--- config.mk ---
export PLATFORM = ihp-sg13g2
export DESIGN_NAME = shift_issue_stage
export DESIGN_NICKNAME = d
export VERILOG_FILES = /design/src/rtl/shift_issue_stage.sv
export SDC_FILE = /design/constraint.sdc
export NUM_CORES = 1
export LEC_CHECK = 0
export BUFFER_PORTS_ARGS = -buffer_cell sg13g2_buf_1
export CORE_UTILIZATION = 55
export DETAILED_ROUTE_END_ITERATION = 16
export HOLD_SLACK_MARGIN = 0.15
export PLACE_DENSITY_LB_ADDON = 0.08
export SETUP_SLACK_MARGIN = 0.1
export SLEW_MARGIN = 20
export SYNTH_ARGS = -nofsm -noshare
export SYNTH_HDL_FRONTEND = slang
export SYNTH_SLANG_ARGS = --single-unit
--- constraint.sdc ---
create_clock -name clock -period 1.5 [get_ports clock]
set_input_delay 0.075 -clock clock [delete_from_list [all_inputs] [get_ports clock]]
set_output_delay 0.075 -clock clock [all_outputs]
set_load 0.01 [all_outputs]
--- src/rtl/shift_issue_stage.sv ---
// Two-stage valid/ready issue pipeline for RV32I SLL/SRL/SRA (register and immediate forms).
// S1 registers the decoded operands and S2 registers the selected barrel-shifter result.

module shifter_32_bit #(
  parameter int SHIFTER_MODE = 0  // 0 = logical left, 2 = logical right, 3 = arithmetic right
) (
  input  logic [31:0] data_in,
  input  logic [4:0]  shamt,
  output logic [31:0] data_out
);

  generate
    if (SHIFTER_MODE == 0) begin : g_sll
      assign data_out = data_in << shamt;
    end else if (SHIFTER_MODE == 2) begin : g_srl
      assign data_out = data_in >> shamt;
    end else begin : g_sra
      assign data_out = $unsigned($signed(data_in) >>> shamt);
    end
  endgenerate

endmodule

module shift_issue_stage #(
  parameter int CNT_W = 16
) (
  input  logic             clock,
  input  logic             reset_n,
  input  logic             flush,
  input  logic             in_valid,
  output logic             in_ready,
  input  logic [31:0]      rs1,
  input  logic [31:0]      rs2,
  input  logic [11:0]      imm,
  input  logic             use_imm,
  input  logic [2:0]       funct3,
  input  logic [6:0]       funct7,
  output logic             out_valid,
  input  logic             out_ready,
  output logic [31:0]      out_data,
  output logic             out_err,
  output logic [CNT_W-1:0] op_count
);

  // Encodings match the shifter instance modes so mode_q selects the result directly.
  typedef enum logic [1:0] {
    MODE_SLL = 2'd0,
    MODE_SRL = 2'd2,
    MODE_SRA = 2'd3
  } mode_e;

  logic [4:0]  shamt_in;
  logic [6:0]  f7_in;
  mode_e       mode_in;
  logic        err_in;
  logic        unused_rs2_hi;

  logic        v1_q, v1_d;
  logic [31:0] rs1_q, rs1_d;
  logic [4:0]  shamt_q, shamt_d;
  mode_e       mode_q, mode_d;
  logic        err1_q, err1_d;

  logic        v2_q, v2_d;
  logic [31:0] data_q, data_d;
  logic        err2_q, err2_d;

  logic [CNT_W-1:0] count_q, count_d;

  logic        adv1, adv2;
  logic [31:0] sll_res, srl_res, sra_res;
  logic [31:0] sel_res;

  assign unused_rs2_hi = ^rs2[31:5];

  always_comb begin
    // NOTE: every always_comb output gets a default first so no path can infer a latch.
    mode_in  = MODE_SLL;
    err_in   = 1'b1;
    shamt_in = use_imm ? imm[4:0]  : rs2[4:0];
    f7_in    = use_imm ? imm[11:5] : funct7;
    if (funct3 == 3'b001 && f7_in == 7'b0000000) begin
      mode_in = MODE_SLL;
      err_in  = 1'b0;
    end else if (funct3 == 3'b101 && f7_in == 7'b0000000) begin
      mode_in = MODE_SRL;
      err_in  = 1'b0;
    end else if (funct3 == 3'b101 && f7_in == 7'b0100000) begin
      mode_in = MODE_SRA;
      err_in  = 1'b0;
    end
  end

  // Ready ripples back combinationally; there is no skid buffer.
  assign adv2     = !v2_q || out_ready;
  assign adv1     = !v1_q || adv2;
  assign in_ready = adv1;

  shifter_32_bit #(.SHIFTER_MODE(0)) u_sll (.data_in(rs1_q), .shamt(shamt_q), .data_out(sll_res));
  shifter_32_bit #(.SHIFTER_MODE(2)) u_srl (.data_in(rs1_q), .shamt(shamt_q), .data_out(srl_res));
  shifter_32_bit #(.SHIFTER_MODE(3)) u_sra (.data_in(rs1_q), .shamt(shamt_q), .data_out(sra_res));

  always_comb begin
    sel_res = 32'h0;
    if (!err1_q) begin
      case (mode_q)
        MODE_SLL: sel_res = sll_res;
        MODE_SRL: sel_res = srl_res;
        MODE_SRA: sel_res = sra_res;
        default:  sel_res = 32'h0;
      endcase
    end
  end

  always_comb begin
    v1_d    = v1_q;
    rs1_d   = rs1_q;
    shamt_d = shamt_q;
    mode_d  = mode_q;
    err1_d  = err1_q;
    v2_d    = v2_q;
    data_d  = data_q;
    err2_d  = err2_q;
    count_d = count_q;

    // Flush kills both valids and blocks every data load; the last result stays visible.
    if (flush) begin
      v1_d = 1'b0;
      v2_d = 1'b0;
    end else begin
      if (adv1) v1_d = in_valid;
      if (in_valid && adv1) begin
        rs1_d   = rs1;
        shamt_d = shamt_in;
        mode_d  = mode_in;
        err1_d  = err_in;
      end
      if (adv2) v2_d = v1_q;
      if (v1_q && adv2) begin
        data_d = sel_res;
        err2_d = err1_q;
      end
    end

    if (v2_q && out_ready) count_d = count_q + 1'b1;
  end

  always_ff @(posedge clock or negedge reset_n) begin
    if (!reset_n) begin
      v1_q    <= 1'b0;
      rs1_q   <= 32'h0;
      shamt_q <= 5'd0;
      mode_q  <= MODE_SLL;
      err1_q  <= 1'b0;
      v2_q    <= 1'b0;
      data_q  <= 32'h0;
      err2_q  <= 1'b0;
      count_q <= '0;
    end else begin
      // NOTE: state registers use non-blocking assignments so every flop samples pre-edge values.
      v1_q    <= v1_d;
      rs1_q   <= rs1_d;
      shamt_q <= shamt_d;
      mode_q  <= mode_d;
      err1_q  <= err1_d;
      v2_q    <= v2_d;
      data_q  <= data_d;
      err2_q  <= err2_d;
      count_q <= count_d;
    end
  end

  assign out_valid = v2_q;
  assign out_data  = data_q;
  assign out_err   = err2_q;
  assign op_count  = count_q;

endmodule

# Word level (Yosys, flattened, before mapping)
# Index checks and enable logic that the tools add are counted.
# totals
register_bits,91
mem_count,0
elab_cells,49
mem_bits_ro,0
latchBits,0
ramBits,0
output_inout_bits,51
input_bits,92
# op_classes
n_reduce_logical,16
bitwise_logic,1
n_eq_ne,5
mul,0
shift,3
n_mux,14
n_addsub,1
order_cmp,0
div_mod_pow,0
# ops
op,count
$pmux 32 s3,1
$mux 32,1
$shl 32x5->32,1
$shr 32x5->32,1
$sshr 32x5->32,1
$add 16x1->16 const B,1
$eq 7x6->1 const B,1
$logic_not 7->1,1
$mux 1,7
$mux 7,1
$logic_and 1x1->1,6
$mux 2,3
$mux 5,1
$eq 2x2->1 const B,2
$reduce_and 2->1,2
$reduce_bool 2->1,2
$eq 3x1->1 const B,1
$eq 3x3->1 const B,1
$logic_not 1->1,2
$logic_not 2->1,1
$logic_or 1x1->1,2
$not 1->1,1

# Depth between registers and ports, before layout
# Gate-level depths: netlist (run 1).
# logic_depth
depth_word,6
ltp_mapped,9
depth_no_buf,6

# By module
# Synthesis (run 1) repeated with hierarchy kept, for this count alone.
# hier_totals
hier_cells,1082
hier_area_um2,18025.0
# by_module_without_submodules
mod,cells_per_inst,instances,area_per_inst_um2,seq_area_each_um2
shift_issue_stage,369,1,7599.3,4458.0
shifter_32_bit at u_sra,290,1,3891.3,0.0
shifter_32_bit at u_srl,238,1,3644.4,0.0
shifter_32_bit at u_sll,185,1,2890.0,0.0

# Worst setup path before layout (run 1)
# No wires, ideal clock.
# synth_path
kind,register to register
startpoint,"register v2_q, in the netlist out_valid"
endpoint,"register count_q[15], in the netlist op_count[15]"
setup_time_ns,0.123
slack_ns,0.201
arrival_time_ns,1.176
path_buffers,1
stages_incl_launch_ff,8
required_ns,1.377
synth_period_minus_slack_ns,1.299
cell_sequence,dfrbpq_1 > and4_1 > buf_4 > nand3_1 > nor3_2 > and4_2 > nand2_2 > xnor2_1
# synth_between
elab_chain_cells,1
# synth_rtl
item,line_no,source
from (decl),64,"logic v2_q, v2_d;"
from (signal assigned),166,v2_q <= v2_d;
$logic_and 1x1->1,145,if (v2_q && out_ready) count_d = count_q + 1'b1;
to (signal assigned),169,count_q <= count_d;
to (decl),68,"logic [CNT_W-1:0] count_q, count_d;"
# Every way passes these cells.
# A chain may end at the register's enable or synchronous reset.

# Worst setup path in the final report (run 1)
# layout_path
startpoint,register shamt_q[1]
endpoint,"register data_q[12], in the netlist out_data[12]"
# layout_between
elab_chain_cells,3
word_cells_on_any_way,5
classes_between,3 x shift; 2 x mux
# layout_rtl
item,line_no,source
from (decl),60,"logic [4:0] shamt_q, shamt_d;"
from (signal assigned),163,shamt_q <= shamt_d;
"$sshr 32x5->32, or another cell as far along",18,assign data_out = $unsigned($signed(data_in) >>> shamt);
$pmux 32 s3 *,106,case (mode_q)
$mux 32 *,105,if (!err1_q) begin
to (signal assigned),167,data_q <= data_d;
to (decl),65,"logic [31:0] data_q, data_d;"
# Every way passes the cells marked *; elsewhere a longest branch is shown, timed or not.

==> results of run 1 <==
## tightest hold or removal path: stages
cell and delay (ns):
buf_1 0.06, nand3b_1 0.05, buf_4 0.10, buf_8 0.09, mux2_1 0.09
## power groups by stage
| stage | Combinational (mW) | Clock [mW] | Sequential (mW) |
|---|---|---|---|
| 2_1_floorplan | 2.35 | 0 | 3.61 |
| 3_3_place_gp | 3.17 | 0 | 3.76 |
| 3_5_place_dp | 3.23 | 0 | 3.77 |
| 4_1_cts | 3.49 | 2.44 | 3.74 |
| 5_1_grt | 3.92 | 2.54 | 3.78 |
| 6_report | 3.72 | 2.41 | 3.75 |
## state kept, by name, summed over array words and instances, names as in the netlist
signal	count
err1_q	1
mode_q	2
op_count	16
out_data	32
out_err	1
out_valid	1
rs1_q	32
shamt_q	5
v1_q	1
## synth_stat cells
| library cell | count | area share [%] |
|---|---|---|
| and4_1 | 2 | 0.20 |
| buf_1 | 61 | 3.1 |
| nor3_1 | 10 | 0.64 |
| or3_1 | 1 | 0.089 |
| o21ai_1 | 50 | 3.2 |
| nand3b_1 | 3 | 0.27 |
| nand3_1 | 13 | 0.83 |
| nand2b_2 | 1 | 0.10 |
| a21oi_1 | 41 | 2.6 |
| mux4_1 | 63 | 17 |
| buf_4 | 12 | 1.2 |
| mux2_1 | 141 | 18 |
| dfrbpq_1 | 91 | 31 |
| xnor2_1 | 12 | 1.2 |
| nand4_1 | 5 | 0.38 |
| or2_1 | 9 | 0.57 |
| a22oi_1 | 32 | 2.4 |
| inv_1 | 14 | 0.53 |
| and2_1 | 23 | 1.5 |
| inv_2 | 2 | 0.10 |
| buf_8 | 11 | 1.8 |
| xor2_1 | 4 | 0.41 |
| nand2b_1 | 6 | 0.38 |
| nor3_2 | 1 | 0.11 |
| buf_2 | 21 | 1.3 |
| and3_1 | 3 | 0.27 |
| and4_2 | 1 | 0.11 |
| a21o_1 | 9 | 0.80 |
| nor2_2 | 2 | 0.15 |
| nand2_1 | 63 | 3.2 |
| nor4_1 | 7 | 0.53 |
| nand2_2 | 1 | 0.076 |
| nor2b_1 | 11 | 0.70 |
| a221oi_1 | 22 | 2.2 |
| nor2_1 | 57 | 2.9 |
## layout make-up
class,count,area [um2]
multi-input combinational,593,8790
fill,1161,6890
sequential,91,4460
timing repair buffer,425,4430
clock buffer,17,749
inverter,16,98.0
clock inverter,5,27.2
## worst max-delay path by stage
stage / start / end / cells past startpoint
5_1_grt: shamt_q[1] / out_data[25] / 10
3_5_place_dp: shamt_q[1] / out_data[12] / 10
6_report: shamt_q[1] / out_data[12] / 10
3_3_place_gp: shamt_q[1] / out_data[25] / 7
2_1_floorplan: out_valid / op_count[15] / 7
4_1_cts: shamt_q[1] / out_data[25] / 8
## repair_timing
action,4_1_cts,5_1_grt
gates resized for setup,53,32
hold endpoints to repair,48,0
pin swaps,22,37
endpoints found under the setup margin,32,38
hold buffers,59,0
setup buffers,18,17
## stage by stage
stage / TNS (ns) / instance area, um2 / hold slack (ns) / worst slack (ns) / std cells
6_report: -0.0805 / 18600 / 0.212 / -0.0395 / 1147
5_1_grt: -1.44 / 18600 / 0.187 / -0.102 / 1147
4_1_cts: 0 / 18200 / 0.156 / 0.0335 / 1131
3_3_place_gp: -0.0821 / 16000 / 0.234 / -0.0355 / 1030
2_1_floorplan: 0 / 14300 / 0.128 / 0.201 / 805
3_5_place_dp: -5.31 / 16000 / 0.239 / -0.268 / 1032
## cells by family after synthesis
family                 after synthesis  synth area share (%)
XOR/XNOR                            16                  1.63
flip-flops                          91                  31.3
AO/OA/AOI/OAI                      154                  11.3
buffers and inverters              121                  8.11
AND/OR/NAND/NOR                    219                  13.0
multiplexers                       204                  34.8
## metal layers
metal | vias to the layer above | track usage (%) | share of wire [%]
Metal5 | - | 0 | 0.099
Metal2 | 3790 | 32.9 | 50
Metal4 | 10 | 1.34 | 7.5
Metal1 | 3790 | - | -
Metal3 | 414 | 19.8 | 43
==> key figures, run 1 <==
Setup path
  • Reg2Reg Depth: 10
  • Worst-path fanout max: 8
  • Critical path data required time: approximately 1.7 ns
  • Crit end category: flop
  • Crit Path Category: reg -> reg
  • Critical path's most frequent cell: buf_16
  • Startpoint type of the worst setup path: flop
  • CP max stage cell: dfrbpq_2
  • RR Startpoint: shamt_q[1]
  • Slack of the worst reg-to-reg path: -0.04 ns
  • Buf/Inv on CP: 4
  • Critical Path AT: ~1.7 ns
  • R2R Path End: out_data[12]
  • Max incr delay on CP: roughly 0.22 ns
  • Cell family with most CP delay: buffers and inverters
  • Critical-path cell list: buf_8, buf_16, buf_16, mux2_1, and2_1, mux2_2, a21o_1, a221oi_1, buf_2, o21ai_1

Clocking
  • Cts bufs inserted: 17
  • Clock root buffer: buf_8
  • Clk slew on worst S/H paths: around 0.03 ns
  • CTS tree: done
  • Worst-Skew Late Latency: 0.31 ns
  • H-tree depth: 4
  • Clock sink count: between 90 and 100
  • CTS Buffer Depth: 2

Timing
  • Period utilization: 103%
  • Worst-Margin Slew: approximately 0.29 ns
  • Max-fanout violation count: 1
  • Final hold vios: 0
  • Slew Viols, Final: 0
  • Relative slew slack: between 80% and 90%
  • Fin crit period: 1.54 ns
  • Setup Viol. Count Final: 4
  • Skew final: 0.0160 ns
  • Peak Freq: between 0.6 and 0.7 GHz
  • Setup slack after layout: -0.0395 ns
  • RSZ-0062 raised after global routing: yes

Global route
  • Wire length of the first global-routing pass: ~57000 um
  • Vias in the first global route: roughly 8000
  • Antenna violations before repair: 0
  • Largest net degree at the start of global routing: 17
  • Gr usage total: 13.1%
  • Grt total ovfl: 0

Route
  • Mean routed wirelength per cell: about 33 um
  • Metal4 WL: ~2900 um
  • Metal3 routed WL: roughly 16000 um
  • Initial DRC count: ~740
  • Routed wire length: between 30000 and 40000 um
  • Vias post-DR: between 8000 and 9000
  • WL Metal2: 19000 um
  • Drt via density: around 7.0
  • DRT antenna net count: 0
  • Drt drc: 0
  • Drt pass-1 iters: 5

Pwr
  • Pwr Total: approximately 10 mW
  • Flop pwr share: a little under two fifths
  • Clock share of power: between 20% and 30%
  • Combinational fraction of design power: between 30 and 40%
  • PwrDens: between 500 and 600 nW/um2
  • VDD IR-drop max: roughly 0.027 V
  • Leakage: a little under 600 nW
  • Int Power: about 7 mW
  • Switching share of power: around 28%
  • Switching power: ~2.7 mW

Die
  • Row cnt: 42
  • Initial Util: around 56%
  • Die ar.: slightly below 40000 um2
  • Core Region: about 25000 um2
  • Tap Cells: 0
  • Die Y: 196 um
  • Die Width: around 200 um
  • IO Pins: approximately 140

Worst hold path
  • Min-delay worst type: in -> reg
  • Min-Delay Endpoint: rs1_q[5]
  • Worst hold path cell count: 5
  • Hold Path Origin: in_valid

Finish
  • Share of layout cells above drive strength 1: ~14%
  • Nets: 1236
  • Antenna Cells: 0
  • Fin util: about 73%
  • Area grow syn2layout: 30.1%
  • Commonest non-fill, non-tap cell in the layout: buf_1
  • Commonest cells after routing, fill and taps aside: buf_1, mux2_1, dfrbpq_1, mux4_1, nand2_1

Yosys
  • Syn Area/Cell: between 15 and 20 um2
  • Synth Cell Area: 14300 um2
  • Post-synthesis sequential area ratio: 31.3%
  • Ys Warns: 1
  • Gate Count Post-Synth: ~810
  • Synth cell types: 35
  • Flop and latch count out of synthesis: ~90
  • Syn nets: between 800 and 900

Place
  • IO buf count: 115
  • Placer Congestion: between 0.5 and 0.6
  • Final HPWL DP: ~30000 um

Outcome
  • Failing checks: fanout limit, setup timing
  • Status: complete, but fails checks

Flow run
  • Max cap viols: 0
(Power assumes the default switching activity.)
==> inputs of run 2 (changes only) <==
Clock period 1.5 ns to 1.55 ns, I/O delays scaled along.
==> run 2 against run 1 <==
Against the previous run: the run ends with fanout limit unresolved; cell area shrank 1.4%; clock power shrank 4%; worst hold slack gained 0.066 ns; critical endpoint is now out_data[18]; largest power group unchanged.
==> key figures, run 2 (synthesized netlist as in run 1, its figures left out) <==
Clocking
  • Clk slew on worst S/H paths: 0.03 ns (about the same)
  • H-tree depth: 4 (unchanged)
  • Cts bufs inserted: 17 (unchanged)
  • Clock sink count: 91 (unchanged)
  • Worst-Skew Late Latency: 0.31 ns (about the same)
  • CTS Buffer Depth: 2 (unchanged)
  • CTS tree: done
  • Clock root buffer: buf_8

Outcome
  • Status: complete, but fails checks
  • Failing checks: fanout limit

Pwr
  • PwrDens: 514 nW/um2 (-3.4%)
  • VDD IR-drop max: 0.00769 V (-72%)
  • Leakage: 602 nW (+3.9%)
  • Pwr Total: 9.40 mW (-4.8%)

Timing
  • Final hold vios: 0 (unchanged)
  • Max-fanout violation count: 1 (unchanged)
  • Setup slack after layout: 0.0658 ns (+0.105 ns)
  • Period utilization: 95.8% (-6.9 points)
  • Hold Slack: 0.278 ns (+0.0658 ns)
  • Worst-Margin Slew: 0.286 ns (-0.00139 ns)
  • Skew final: 0.0224 ns (+0.00638 ns)
  • Slew Viols, Final: 0 (unchanged)
  • Setup Viol. Count Final: 0 (-4)
  • Fin crit period: 1.48 ns (-0.0553 ns)
  • Relative slew slack: 88.6% (about the same)
  • RSZ-0062 raised after global routing: yes
  • Peak Freq: 0.674 GHz (+3.7%)

Setup path
  • Critical path data required time: 1.74 ns (+0.05 ns)
  • Startpoint type of the worst setup path: flop
  • Critical Path AT: 1.68 ns (-0.05 ns)
  • Critical-path cell list: buf_8, buf_8, mux4_1, mux2_1, mux2_1, a22oi_1, o21ai_1, or2_1
  • Max incr delay on CP: 0.30 ns (+0.08 ns)
  • CP max stage cell: mux4_1
  • Crit Path Category: reg -> reg
  • Worst-path fanout max: 8 (unchanged)
  • Crit end category: flop

Global route
  • Vias in the first global route: 7841 (-0.63%)
  • Largest net degree at the start of global routing: 17 (unchanged)
  • Wire length of the first global-routing pass: 55700 um (-2.4%)
  • Gr usage total: 12.6% (-0.46 points)
  • Antenna violations before repair: 0 (unchanged)
  • Grt total ovfl: 0 (unchanged)

Route
  • Vias post-DR: 7833 (-2.1%)
  • Initial DRC count: 587 (-20%)
  • Routed wire length: 37500 um (-2.1%)
  • Drt via density: 6.94 (-0.58%)
  • Drt drc: 0 (unchanged)
  • DRT antenna net count: 0 (unchanged)
  • Drt pass-1 iters: 5 (unchanged)
  • Mean routed wirelength per cell: 33.2 um (-0.54%)

Place
  • Final HPWL DP: 29500 um (-1.6%)
  • IO buf count: 115 (unchanged)
  • Dpl ws: 0.00105 ns (+0.269 ns)
  • Placed inst area: 15900 um2 (-0.87%)
  • Placer Congestion: 0.573 (about the same)

Die
  • Die Width: 196 um (unchanged)
  • Row cnt: 42 (unchanged)
  • Tap Cells: 0 (unchanged)
  • Die Y: 196 um (unchanged)
  • IO Pins: 143 (unchanged)
  • Core Region: 25500 um2 (unchanged)
  • Initial Util: 56.1% (unchanged)
  • Die ar.: 38400 um2 (unchanged)

Finish
  • Nets: 1218 (-1.5%)
  • Register area: 4470 um2 (about the same)
  • Design Area, Final: 18300 um2 (-1.4%)
  • Filler cells: 1120 (-3.5%)
  • Area grow syn2layout: 28.2%
  • Commonest cells after routing, fill and taps aside: buf_1, mux2_1, dfrbpq_1, mux4_1, nand2_1
  • Commonest non-fill, non-tap cell in the layout: buf_1
  • Share of layout cells above drive strength 1: 11.6% (-1.9 points)
  • Fin util: 71.9% (-1.1 points)
  • Antenna Cells: 0 (unchanged)
  • Multi-input gate area: 8760 um2 (-0.39%)

Flow run
  • Max cap viols: 0 (unchanged)

Worst hold path
  • Min-delay worst type: reg -> reg
==> run 2: through the flow <==
| step | setup TNS [ns] | std cells |
|---|---|---|
| floorplan | 0 | 805 |
| global route | -0.240 | 1129 |
| CTS | 0 | 1101 |
| global placement | -0.00588 | 1017 |
| detailed placement | 0 | 1017 |
| finish | 0 | 1129 |
==> run 2: critical path, delay by kind of cell, from the launching register on <==
kind	cells	cell delay (ns)
AND/OR/NAND/NOR	1	0.10
buffers and inverters	2	0.22
flip-flops	1	0.22
AO/OA/AOI/OAI	2	0.21
multiplexers	3	0.62
==> run 2: layer usage <==
layer	wire (um)	global-route usage (%)	vias up
Metal4	2930	0.693	8
Metal3	16000	19.4	367
Metal1	-	-	3756
Metal5	92	0	-
Metal2	18400	31.8	3702
==> run 2: final cells by class <==
cell class	instances	area share [%]
multi-input combinational	593	47.9
clock inverter	5	0.149
timing repair buffer	407	23.0
inverter	16	0.496
sequential	91	24.4
clock buffer	17	4.10
==> run 2: path summary, 6_finish.rpt <==
kind	from	endpoint	slack (ns)	depth (start not counted)
max in group asynchronous	reset_n	rs1_q[22]	0.60	4
max	shamt_q[0]	out_data[18]	0.07	8
min in group asynchronous	reset_n	v1_q	0.54	2
max reg2reg	shamt_q[0]	out_data[18]	0.07	8
min	out_data[6]	out_data[6]	0.28	2
min reg2reg	out_data[6]	out_data[6]	0.28	2
==> run 2: where the power goes <==
| group | switching (mW) | total (mW) | internal (mW) |
|---|---|---|---|
| Combinational | 1.59 | 3.47 | 1.87 |
| Clock | 0.750 | 2.31 | 1.56 |
| Sequential | 0.220 | 3.63 | 3.41 |
==> run 2: repair_timing <==
item                                   4_1_cts  5_1_grt
setup endpoints to repair                   30       35
endpoints found under the hold margin       46        6
setup buffers                               10       19
pin swaps                                    5       28
gates cloned                                 0        0
gates resized for setup                     19       53
hold buffers                                52       10
==> inputs of run 3 (changes only) <==
Settings changed: MAX_ROUTING_LAYER set to Metal4, SLEW_MARGIN 20 to 25.
==> run 3 against run 2 <==
Against the previous run: combinational power is essentially flat; flip-flop and latch count unchanged; critical path depth is 1 higher; cell area is essentially flat; the flow still finishes with violations (fanout limit); largest power group unchanged; highest routed layer is now Metal4; clock skew increased by 0.00098 ns; cell count unchanged; clock power is essentially flat.
==> key figures, run 3 (synthesized netlist as in run 1, its figures left out) <==
Setup path
  • Worst-path fanout max: 8 (unchanged)
  • R2R Path End: out_data[12]
  • Startpoint type of the worst setup path: flop
  • Max incr delay on CP: 0.23 ns (-0.07 ns)
  • RR Startpoint: shamt_q[1]
  • Slack of the worst reg-to-reg path: 0.06 ns (about the same)
  • Cell family with most CP delay: buffers and inverters
  • End point of the critical path: out_data[12]
  • Worst setup path start: shamt_q[1]
  • Critical-path cell list: buf_8, buf_1, mux4_1, nor2_1, nor4_1, a21o_1, a221oi_1, buf_2, o21ai_1
  • Reg2Reg Depth: 9 (+1)
  • Crit Path Category: reg -> reg
  • Buf/Inv on CP: 3 (+1)
  • CP max stage cell: mux4_1
  • Crit end category: flop
  • Critical path data required time: 1.74 ns (about the same)
  • Critical Path AT: 1.68 ns (about the same)
  • Crit. path cell count: 9 (+1)

Pwr
  • PwrDens: 514 nW/um2 (about the same)
  • VDD IR-drop max: 0.00686 V (-11%)
  • Pwr Total: 9.41 mW (about the same)
  • Leakage: 602 nW (about the same)

Timing
  • Peak Freq: 0.670 GHz (-0.55%)
  • Period utilization: 96.3% (+0.53 points)
  • Setup Viol. Count Final: 0 (unchanged)
  • Relative slew slack: 88.6% (about the same)
  • Skew final: 0.0234 ns (+0.000981 ns)
  • Slew Viols, Final: 0 (unchanged)
  • Fin crit period: 1.49 ns (+0.00827 ns)
  • Final hold vios: 0 (unchanged)
  • Worst-Margin Slew: 0.286 ns (-0.000172 ns)
  • Setup slack after layout: 0.0576 ns (-0.00827 ns)
  • RSZ-0062 raised after global routing: yes
  • Max-fanout violation count: 1 (unchanged)

Route
  • Initial DRC count: 591 (+0.68%)
  • Drt drc: 0 (unchanged)
  • DRT antenna net count: 0 (unchanged)
  • Mean routed wirelength per cell: 33.2 um (about the same)
  • Vias post-DR: 7849 (+0.20%)
  • Drt pass-1 iters: 4 (-1)
  • Routed wire length: 37400 um (about the same)
  • Drt via density: 6.95 (+0.20%)

Die
  • Tap Cells: 0 (unchanged)
  • Row cnt: 42 (unchanged)
  • Core Region: 25500 um2 (unchanged)
  • Die Width: 196 um (unchanged)
  • IO Pins: 143 (unchanged)
  • Die Y: 196 um (unchanged)
  • Die ar.: 38400 um2 (unchanged)
  • Initial Util: 56.1% (unchanged)

Clocking
  • Worst-Skew Late Latency: 0.31 ns (about the same)
  • Clock sink count: 91 (unchanged)
  • Cts bufs inserted: 17 (unchanged)
  • Clk slew on worst S/H paths: 0.03 ns (about the same)
  • CTS tree: done
  • CTS Buffer Depth: 2 (unchanged)
  • Clock root buffer: buf_8
  • H-tree depth: 4 (unchanged)

Global route
  • Vias in the first global route: 7882 (+0.52%)
  • Largest net degree at the start of global routing: 17 (unchanged)
  • Grt total ovfl: 0 (unchanged)
  • Metal2 usage: 31.9% (+0.046 points)
  • Grt Metal4 use: 0.751% (+0.058 points)
  • Gr usage total: 17.5% (+4.9 points)
  • Antenna violations before repair: 0 (unchanged)
  • Most Used Layer, Global Route: Metal2
  • GR Util Metal3: 19.4% (about the same)
  • Wire length of the first global-routing pass: 55900 um (+0.37%)

Place
  • IO buf count: 115 (unchanged)
  • Final HPWL DP: 29500 um (unchanged)
  • Placer Congestion: 0.716 (+25%)
  • Dpl ws: 0.00105 ns (unchanged)

Finish
  • Area grow syn2layout: 28.1% (about the same)
  • Nets: 1218 (unchanged)
  • Antenna Cells: 0 (unchanged)
  • Share of layout cells above drive strength 1: 11.5% (-0.089 points)
  • Commonest non-fill, non-tap cell in the layout: buf_1
  • Commonest cells after routing, fill and taps aside: buf_1, mux2_1, dfrbpq_1, mux4_1, nand2_1

Worst hold path
  • Min-delay worst type: reg -> reg

Outcome
  • Status: complete, but fails checks
  • Failing checks: fanout limit

Flow run
  • Max cap viols: 0 (unchanged)
-- run 3: worst reg2reg max path, stage by stage (launching register included) --
cell      delay, ns
dfrbpq_2       0.21
buf_8          0.10
buf_1          0.18
mux4_1         0.23
nor2_1         0.08
nor4_1         0.06
a21o_1         0.15
a221oi_1       0.16
buf_2          0.14
o21ai_1        0.06
-- run 3: routing by layer --
metal	wire length, um	vias to the layer above
Metal5	0	-
Metal1	-	3756
Metal4	2700	0
Metal2	18700	3720
Metal3	16100	373
-- run 3: power breakdown --
part	internal [mW]	switching [mW]
registers	3.41	0.219
clock network	1.56	0.747
logic	1.87	1.60
-- run 3: metrics by stage --
stage               cells  setup TNS [ns]  util [%]  area, um2  hold WS, ns
floorplan             805               0         -      14300        0.130
global placement     1017        -0.00588      62.5      15900        0.235
detailed placement   1017               0      62.5      15900        0.244
CTS                  1101               0      69.5      17700        0.158
global route         1129          -0.240      71.8      18300        0.232
finish               1129               0      71.8      18300        0.278
-- run 3: layout make-up --
class                   instances  area [um2]
clock inverters                 5        27.2
clock buffers                  17         749
fillers                      1120        7170
flip-flops and latches         91        4470
multi-input cells             593        8760
inverters                      16        90.7
repair buffers                407        4190
-- run 3: what timing repair did --
action / in CTS / in global routing
resized for setup: 19 / 51
hold endpoints to repair: 46 / 6
endpoints found under the setup margin: 30 / 35
pin swaps: 5 / 28
hold buffers: 52 / 10
setup buffers: 10 / 19
-- run 3: worst min path at each step --
stage / from / end / slack (ns) / depth (start not counted)
2_1_floorplan: flush / out_valid / 0.13 / 1
3_3_place_gp: flush / out_valid / 0.23 / 2
3_5_place_dp: flush / out_valid / 0.24 / 2
4_1_cts: reset_n / v1_q / 0.16 / 1
5_1_grt: rs1[31] / rs1_q[31] / 0.23 / 3
6_report: out_data[6] / out_data[6] / 0.28 / 2
